`src/rtl/ped_crossing_ctrl.sv`:
```
`default_nettype none
// ============================================================================
// Module      : ped_crossing_ctrl
// Description : Pedestrian signal stage; debounces the push-button and grants
//               WALK + flashing DONT_WALK at the start of a vehicle RED phase.
// Revision    : 1.0 - initial release
// ============================================================================
module ped_crossing_ctrl #(
  parameter int DEBOUNCE_CYCLES = 4,
  parameter int WALK_SECS       = 10,
  parameter int FLASH_SECS      = 5
) (
  input  logic       clk,
  input  logic       rst,
  input  logic       en,
  input  logic       one_sec_tick,
  input  logic       red_light,
  input  logic       yellow_light,
  input  logic       green_light,
  input  logic       ped_btn,
  output logic       walk,
  output logic       dont_walk,
  output logic       request_pending,
  output logic [5:0] walk_sec_left,
  output logic       abort_pulse
);

  typedef enum logic [1:0] {
    S_IDLE     = 2'd0,
    S_WAIT_RED = 2'd1,
    S_WALK     = 2'd2,
    S_FLASH    = 2'd3
  } state_t;

  localparam logic [7:0] c_DB_MAX = 8'(DEBOUNCE_CYCLES);
  localparam logic [5:0] c_TOTAL  = 6'(WALK_SECS + FLASH_SECS);
  localparam logic [5:0] c_FLASH  = 6'(FLASH_SECS);

  logic       r_sync1;
  logic       r_sync2;
  logic [7:0] r_db_cnt;
  logic       r_red_prev;
  state_t     r_state;
  logic       r_walk;
  logic       r_dont_walk;
  logic       r_req;
  logic [5:0] r_secs;
  logic       r_abort;

  logic       w_press;
  logic       w_valid;
  logic       w_red_rise;
  logic       w_unsafe;
  logic [5:0] w_secs_dec;

  // Event fires on the edge where the count reaches DEBOUNCE_CYCLES, then the
  // counter saturates so a long hold produces only one event.
  assign w_press    = r_sync2 && (r_db_cnt == c_DB_MAX - 8'd1);
  assign w_valid    = (red_light ^ yellow_light ^ green_light)
                      & ~(red_light & yellow_light & green_light);
  assign w_red_rise = red_light & ~r_red_prev & w_valid;
  assign w_unsafe   = ~red_light | ~w_valid;
  assign w_secs_dec = (r_secs == 6'd0) ? 6'd0 : r_secs - 6'd1;

  always_ff @(posedge clk) begin
    if (rst) begin
      r_sync1    <= 1'b0;
      r_sync2    <= 1'b0;
      r_db_cnt   <= 8'd0;
      r_red_prev <= 1'b1;
    end else begin
      r_sync1    <= ped_btn;
      r_sync2    <= r_sync1;
      r_red_prev <= red_light;
      if (!r_sync2) begin
        r_db_cnt <= 8'd0;
      end else if (r_db_cnt != c_DB_MAX) begin
        r_db_cnt <= r_db_cnt + 8'd1;
      end
    end
  end

  always_ff @(posedge clk) begin
    if (rst) begin
      r_state     <= S_IDLE;
      r_walk      <= 1'b0;
      r_dont_walk <= 1'b1;
      r_req       <= 1'b0;
      r_secs      <= 6'd0;
      r_abort     <= 1'b0;
    end else begin
      r_abort <= 1'b0;
      if (w_press && (r_state == S_IDLE || r_state == S_WAIT_RED)) begin
        r_req <= 1'b1;
      end

      if (!en) begin
        r_state     <= S_IDLE;
        r_walk      <= 1'b0;
        r_dont_walk <= 1'b1;
        r_secs      <= 6'd0;
      end else if ((r_state == S_WALK || r_state == S_FLASH) && w_unsafe) begin
        r_state     <= S_IDLE;
        r_walk      <= 1'b0;
        r_dont_walk <= 1'b1;
        r_secs      <= 6'd0;
        r_abort     <= 1'b1;
      end else begin
        case (r_state)
          S_IDLE: begin
            if (r_req) begin
              r_state <= S_WAIT_RED;
            end
          end
          S_WAIT_RED: begin
            // Clearing here also absorbs a press landing in the same cycle.
            if (w_red_rise) begin
              r_state     <= S_WALK;
              r_walk      <= 1'b1;
              r_dont_walk <= 1'b0;
              r_secs      <= c_TOTAL;
              r_req       <= 1'b0;
            end
          end
          S_WALK: begin
            if (one_sec_tick) begin
              r_secs <= w_secs_dec;
              if (w_secs_dec == c_FLASH) begin
                r_state     <= S_FLASH;
                r_walk      <= 1'b0;
                r_dont_walk <= 1'b1;
              end
            end
          end
          S_FLASH: begin
            if (one_sec_tick) begin
              r_secs <= w_secs_dec;
              if (w_secs_dec == 6'd0) begin
                r_state     <= S_IDLE;
                r_dont_walk <= 1'b1;
              end else begin
                r_dont_walk <= ~r_dont_walk;
              end
            end
          end
        endcase
      end
    end
  end

  assign walk            = r_walk;
  assign dont_walk       = r_dont_walk;
  assign request_pending = r_req;
  assign walk_sec_left   = r_secs;
  assign abort_pulse     = r_abort;

endmodule
`default_nettype wire
```
`config.mk`:
```
export PLATFORM = ihp-sg13g2
export DESIGN_NAME = ped_crossing_ctrl
export DESIGN_NICKNAME = d
export VERILOG_FILES = /design/src/rtl/ped_crossing_ctrl.sv
export SDC_FILE = /design/constraint.sdc
export NUM_CORES = 1
export LEC_CHECK = 0
export CAP_MARGIN = 20
export CORE_AREA = 25 25 88 91
export CTS_BUF_LIST = sg13g2_buf_2
export CTS_CLUSTER_SIZE = 4
export DETAILED_ROUTE_END_ITERATION = 12
export DIE_AREA = 0 0 113 116
export DONT_BUFFER_PORTS = 1
export PLACE_DENSITY = 0.73
export SLEW_MARGIN = 10
export SYNTH_ARGS = -nofsm -noshare
export SYNTH_HDL_FRONTEND = slang
export SYNTH_SLANG_ARGS = --single-unit
```
`constraint.sdc`:
```
create_clock -name clk -period 3.1 [get_ports clk]
set_clock_uncertainty 0.15 [all_clocks]
set_input_delay 0.155 -clock clk [delete_from_list [all_inputs] [get_ports clk]]
set_output_delay 0.155 -clock clk [all_outputs]
set_load 0.005 [all_outputs]
```
-- Word-level counts from Yosys, hierarchy flattened
Cells that the tools add are included.
- memory bits (read-only): 0
- bits in latches: 0
- bits of input ports: 8
- memory bits (writable): 0
- word-level logic and storage cells: 86
- bits in registers: 23
- memories kept: 0
- output and inout bits: 10
- div/mod/pow operators: 0
- shifts and indexed selects: 0
- bitwise logic cells: 15
- $mul: 0
- $lt $le $gt $ge: 0
- mux-type cells: 27
- add/subtract/negate cells: 2
- equal/unequal tests: 13
- reduce and logical (&&, ||, !) cells: 19
- operator list (cell ; count):
    two-way mux 6 bit ; 3
    two-way mux 1 bit ; 14
    zero test 6 bit ; 2
    two-way mux 2 bit ; 6
    case mux 6 bit (2 select lines) ; 1
    adder 8 x 1 -> 8 bit (second input constant) ; 1
    == test 8 x 2 -> 1 bit (second input constant) ; 1
    inequality test 2 bit (second input constant) ; 4
    inequality test 8 x 3 -> 1 bit (second input constant) ; 1
    case mux 2 bit (4 select lines) ; 1
    NOT 1 bit ; 7
    == test 6 x 3 -> 1 bit (second input constant) ; 1
    inequality test 2 x 1 -> 1 bit (second input constant) ; 3
    AND reduction 6 bit ; 1
    OR reduction 2 bit ; 3
    subtractor 6 x 1 -> 6 bit (second input constant) ; 1
    bitwise AND 1 bit ; 5
    AND reduction 5 bit ; 1
    == test 2 bit (second input constant) ; 2
    AND reduction 4 bit ; 1
    nonzero test 2 bit ; 2
    logical AND 1 bit ; 3
    case mux 1 bit (3 select lines) ; 1
    AND reduction 3 bit ; 1
    other kinds (8) ; 10

-- Longest topological paths before layout
Gate-level depths: netlist of run 1.
- depth in word-level cells: 9
- depth in mapped cells: 6
- gate-level depth less buffers: 5

-- Least setup slack after synthesis of run 1
OpenSTA, ideal clock, no wires.
- kind: reg2reg
- from: register r_state[0]
- to: register r_secs[4], in the netlist walk_sec_left[4]
- setup time: 0.129 ns
- data required time: 2.821 ns
- path buffers: 1
- setup slack: 1.860 ns
- period minus slack after synthesis: 1.240 ns
- arrival: 0.962 ns
- stages on the path, launching flop included: 7
- cell sequence: dfrbpq_1 -> buf_16 -> nand2b_1 -> nor4_2 -> nor2_2 -> or4_1 -> a21oi_2
- longest elaborated chain between the ends: 4
- elaborated cells between the ends (all ways): 12
- those cells by class: 5 x eq/ne; 1 x mux; 6 x reduce/logical
- RTL lines (element ; RTL line ; source):
    from (decl) ; 43 ; state_t r_state;
    from (signal assigned) ; 85 ; r_state <= S_IDLE;
    from (signal assigned) ; 98 ; r_state <= S_IDLE;
    from (signal assigned) ; 103 ; r_state <= S_IDLE;
    == test 2 bit ; 102, 109 ;
    OR reduction 2 bit (no line) or logical OR 1 bit (tied branches) ; -- ;
    inequality test 2 x 1 -> 1 bit (no line), or another cell as far along ; -- ;
    AND reduction 3 bit (no line) or OR reduction 3 bit (tied branches) ; -- ;
    to (signal assigned) ; 121 ; r_secs <= c_TOTAL;
    to (signal assigned) ; 127 ; r_secs <= w_secs_dec;
    to (signal assigned) ; 137 ; r_secs <= w_secs_dec;
    to (decl) ; 47 ; logic [5:0] r_secs;
Several ways; a longest one is shown, not always the timed one.
A chain may end at the register's enable or synchronous reset.

-- Worst setup path after layout of run 1
- from: input port green_light
- to: register r_secs[4], in the netlist walk_sec_left[4]
- longest elaborated chain between the ends: 7
- elaborated cells between the ends (all ways): 11
- those cells by class: 1 x eq/ne; 7 x bitwise; 3 x reduce/logical
- RTL lines (element ; RTL line ; source):
    from (decl) ; 19 ; input logic green_light,
    bitwise AND 1 bit ; 60 ; & ~(red_light & yellow_light & green_light);
    NOT 1 bit ; 60 ;
    bitwise AND 1 bit (*) ; 60 ;
    parallel branches: the longest is 4 deep, another holds AND reduction 3 bit ; -- ;
Every way passes the cells marked *.

==> results of run 1 <==
[final timing paths]
check / startpoint / to / slack, ps / cells after the start
setup / recovery: green_light / walk_sec_left[4]$_SDFFE_PP0P_ / 1640 / 5
hold / removal: red_light / abort_pulse$_SDFF_PP0_ / 20 / 3
setup reg to reg: walk_sec_left[1]$_SDFFE_PP0P_ / walk_sec_left[4]$_SDFFE_PP0P_ / 1740 / 5
hold reg to reg: r_sync1$_SDFF_PP0_ / r_sync2$_SDFF_PP0_ / 120 / 1
[layout make-up]
cell class	count	area, sq um
multi-input cells	86	876
flip-flops and latches	23	1130
repair buffers	11	143
tie cells	23	167
fillers	220	1610
clock buffers	5	45.4
inverters	7	38.1
clock inverters	1	5.44
[where the power goes]
part | internal, uW | switching, uW | total [uW]
Sequential | 397 | 0.672 | 398
Combinational | 7.29 | 7.19 | 14.5
Clock | 33.3 | 60.8 | 94.1
Total | 438 | 68.7 | 506
[per-layer routing]
metal | share of wire | vias up
Metal2 | 0.59 | 375
Metal1 | - | 483
Metal3 | 0.38 | 23
Metal5 | 0 | -
Metal4 | 0.033 | 0
[worst max-delay path, cell delays in order]
cell	delay, ps
dlygate4sd3_1	390
nor4_2	380
nor2_2	160
or4_1	230
a21oi_2	80
[flip-flops by register name (all words and copies together), names as in the netlist]
| name | count |
|---|---|
| request_pending | 1 |
| r_sync2 | 1 |
| r_db_cnt | 8 |
| r_state | 2 |
| r_sync1 | 1 |
| r_red_prev | 1 |
| abort_pulse | 1 |
| dont_walk | 1 |
| walk_sec_left | 6 |
| walk | 1 |
[cells in the mapped netlist (2+ instances only)]
library cell | number | area, sq um
inv_1 | 7 | 38.1
nor2_1 | 9 | 65.3
a221oi_1 | 3 | 43.5
nor4_1 | 6 | 65.3
a21oi_1 | 8 | 72.6
nor2b_1 | 10 | 90.7
and2_1 | 4 | 36.3
o21ai_1 | 7 | 63.5
dfrbpq_1 | 23 | 1130
nand3_1 | 4 | 36.3
a22oi_1 | 2 | 21.7
xnor2_1 | 6 | 87.1
nand3b_1 | 2 | 25.4
or2_1 | 2 | 18.1
nand2b_1 | 4 | 36.3
nand2_1 | 5 | 36.3
nor3_1 | 3 | 27.2
[cell families (layout without fill, tap and decap cells)]
| family | after synthesis | count (layout) |
|---|---|---|
| other | 1 | 23 |
| and+or+nand+nor | 57 | 57 |
| xor gates and xnor gates | 7 | 7 |
| AOI/OAI and AO/OA | 22 | 22 |
| buffers and inverters | 9 | 24 |
| DFF | 23 | 23 |
[cell usage in the layout, fill, tap and decap left out, types with 3 or more instances in the layout]
cell	Yosys	routed
nand2_1	5	5
inv_1	7	8
dfrbpq_1	23	23
a221oi_1	3	3
dlygate4sd3_1	0	7
nor4_1	6	6
tiehi	1	23
buf_1	0	4
xnor2_1	6	6
nor2b_1	10	10
nor2_1	9	9
nand3_1	4	4
o21ai_1	7	7
nand2b_1	4	4
and2_1	4	4
a21oi_1	8	8
nor3_1	3	3
buf_2	0	5
[stage by stage]
stage	area [sq um]	cells	hold WS [ps]	util	total power, uW
3_3_place_gp	2240	143	61.4	0.558	413
3_5_place_dp	2240	143	62.7	0.558	413
6_report	2400	156	20.5	0.599	506
4_1_cts	2390	155	9.84	0.595	508
2_1_floorplan	2280	141	57.8	-	412
5_1_grt	2400	156	16.3	0.599	524
[what timing repair did]
action	4_1_cts	5_1_grt
gates resized for setup	0	0
hold endpoints to repair	11	1
hold buffers	6	1
==> impl_metrics.toml, run 1 <==
[floorplan]
initial_core_util = 0.528
die_w_um = 113
std_cell_rows = 17
nWellTaps = 0
coreArea_sq_mm = 0.00401
die_y_um = 116
die-area_sq_mm = 0.0131
ios = 18

[yosys]
yosysSeqAreaShare = 0.532
synth_xor_area_frac = 0.0480
synth_compound_area_frac = 0.108
ys_warn_count = 1
syn-instance-count = 119
syn_area_sq_mm = 0.00212
ys.flop_type = "dfrbpq_1"
synth_simple_gate_area_frac = 0.258
synth_comb_area_leader = "simple AND/OR/NAND/NOR gates"
syn_avg_cell_area_sq_um = 17.8
yosysUniqueCellTypes = 31
ys_ff_latch = 23
muxShareOfSynthArea = 0

[global_route]
grt-busiest-layer = "Metal2"
grt_antenna_before_repair = 0
grt_pass1_wl_um = 5660
metal3_usage = 0.0560
grt_pass1_vias = 871
grt_use_metal4 = 0.000352
track_usage = 0.0400
gr-usage-metal2 = 0.109
grt_max_degree = 9
grt_overflow_total = 0

[route]
postRouteAntennaNets = 0
drc_errors = 0
drt-total-wl_um = 3470
drt_iter0_drc = 75
dr_total_vias = 881
metal4WireLength_um = 113
firstDrtPassIters = 4
route.metal3.wl_um = 1310
vias_per_cell = 5.65
wire_per_inst_um = 22.2
wl_metal2_um = 2050

[timing]
hold_viol = 0
relSlewSlack = 0.841
grt_setup_unrepaired = "false"
tightest_slew_ps = 400
finalSetupViolCount = 0
max_freq_mhz = 686
drv_fanout = 0
drv_slew = 0
fin_setup_tns_ps = 0
fin_ws_ps = 1640
period_share = 0.470
finalCriticalPeriod_ps = 1460

[run]
cap_violations = 0

[worst_setup_path]
required_ps = 3020
path_class = "primary input to flip-flop"
arrival_ps = 1380
start_kind = "primary input"
worstPathMaxFanout = 8
cp-end-kind = "flip-flop"

[clocking]
cts_buffer_depth = 2
insertion_delay_ps = 200
cts_root_buf = "buf_2"
numCtsBuffers = 5
postCtsSetupBuffers = 0
clock_sinks = 23
htreeDepth = 2
cts_tree = "built"
clkTransAtPathRegs_ps = 70

[final_layout]
areaGrowthSynthToFinish_pct = 13.5
nets = 165
n_antenna_cell = 0
drive_gt1_frac = 0.0641

[placed_design]
pre_cts_ws_ps = 1770
gp_congestion = 0.497
dpl.hpwl_um = 2690
portBuffers = 0

[power]
powerDensity_mw_per_mm2 = 211
p_leak_uw = 0.109
ir_drop_mv = 1.95

[hold_path]
hold_class = "primary input to flip-flop"

[run_status]
status = "completed"
Power figures use the tool's default switching activity.
==> run 2, diff against run 1 <==
PLACE_DENSITY = 0.76   (was 0.73)
clock period = 1.31 ns   (was 3.1 ns; I/O delays follow)
==> impl_metrics.toml, run 2 (synthesis gave the netlist of run 1 again) <==
[worst_setup_path]
cp-end-kind = "flip-flop"
critical_path.cell_chain = "dlygate4sd3_1, nand2b_2, nor4_2, buf_1, inv_1, a221oi_1"
arrival_ps = 1120
path_class = "primary input to flip-flop"
worstPathMaxFanout = 7
critPathSlowestCell = "dlygate4sd3_1"
cpPeakStageDelay_ps = 360
required_ps = 1220
start_kind = "primary input"
r2r_slack_ps = 100

[placed_design]
portBuffers = 0
gp_congestion = 0.482
placed_area_sq_mm = 0.00227
dpl.hpwl_um = 2950

[route]
wire_per_inst_um = 23.7
firstDrtPassIters = 4
drc_errors = 0
drt_iter0_drc = 90
drt-total-wl_um = 3860
postRouteAntennaNets = 0
dr_total_vias = 960
vias_per_cell = 5.89

[final_layout]
seq_area_sq_mm = 0.00113
largest-register = "r_db_cnt"
final_cell_mix = "dfrbpq_1 (23), tiehi (23), nor2b_1 (10)"
nets = 172
largest_reg_flops = 8
design_area_sq_mm = 0.00249
areaGrowthSynthToFinish_pct = 17.7
n_antenna_cell = 0
fill_cells = 208
multi_input_area_sq_um = 898
drive_gt1_frac = 0.0736

[hold_path]
hold_class = "flip-flop to flip-flop"

[timing]
drv_fanout = 0
max_freq_mhz = 824
finalCriticalPeriod_ps = 1210
hold_viol = 0
relSlewSlack = 0.911
period_share = 0.927
drv_slew = 0
finalSetupViolCount = 0
grt_setup_unrepaired = "false"
fin_setup_tns_ps = 0
tightest_slew_ps = 223

[floorplan]
die_w_um = 113
nWellTaps = 0
std_cell_rows = 17
die_y_um = 116
ios = 18
coreArea_sq_mm = 0.00401
die-area_sq_mm = 0.0131
initial_core_util = 0.528

[clocking]
numCtsBuffers = 5
insertion_delay_ps = 210
clkTransAtPathRegs_ps = 60
clock_sinks = 23
htreeDepth = 2
cts_buffer_depth = 2
cts_root_buf = "buf_2"
cts_tree = "built"

[global_route]
grt_overflow_total = 0
grt_pass1_wl_um = 6240
grt_pass1_vias = 986
track_usage = 0.0445
grt_antenna_before_repair = 0
grt_max_degree = 9

[run_status]
status = "completed"

[run]
cap_violations = 0

[power]
powerDensity_mw_per_mm2 = 483
ir_drop_mv = 2.68
p_leak_uw = 0.106
[run 2: cell types whose count changed in the layout (fill, tap and decap cells not counted)]
| cell | previous run | this run |
|---|---|---|
| buf_1 | 4 | 9 |
| dlygate4sd3_1 | 7 | 9 |
| nor4_1 | 6 | 4 |
| nor4_2 | 1 | 3 |
[run 2: repair_timing]
item,in CTS,in global routing
hold buffers,8,1
setup buffers,0,0
pin swaps,0,0
resized for setup,1,1
cloned,0,0
endpoints found under the hold margin,14,1
setup endpoints to repair,1,1
[run 2: metrics by stage]
stage,total power [uW],hold WS (ps),utilization,worst slack (ps),cells
after floorplan,975,-31.7,-,69.5,141
after global placement,977,-27.6,0.567,86.2,148
after detailed placement,978,-23.1,0.567,66.3,148
after CTS,1210,2.80,0.615,54.3,162
after global routing,1250,147,0.622,15.6,163
final,1200,129,0.622,95.9,163
[run 2: path summary, 6_finish.rpt]
| path | start | end | cells past startpoint |
|---|---|---|---|
| worst min register to register | r_sync1$_SDFF_PP0_ | r_sync2$_SDFF_PP0_ | 1 |
| worst min-delay path | r_sync1$_SDFF_PP0_ | r_sync2$_SDFF_PP0_ | 1 |
| worst max-delay path | yellow_light | walk$_SDFFE_PP0P_ | 6 |
| worst max register to register | walk_sec_left[5]$_SDFFE_PP0P_ | dont_walk$_SDFFE_PP1P_ | 5 |
[run 2: worst max-delay path, delay by kind of cell]
family | cells | cell delay [ps]
compound gates | 1 | 160
buf+inv | 3 | 620
simple gates | 2 | 280
[run 2: area by class of cell]
class                      instances  area share
clock buffer                       5      0.0182
clock inverter                     1     0.00218
inverter                           7      0.0153
multi-input combinational         86       0.360
sequential                        23       0.452
tie                               23      0.0670
timing repair buffer              18      0.0852
[run 2: metal layers]
metal   track usage  routed length (um)
Metal2        0.128                2290
Metal3       0.0540                1290
Metal4      0.00352                 276
Metal5            0                   0
[run 2: report_power, final]
group / internal [uW] / switching [uW]
clock: 78.7 / 146
sequential: 940 / 1.85
combinational: 18.8 / 18.5
total: 1040 / 166
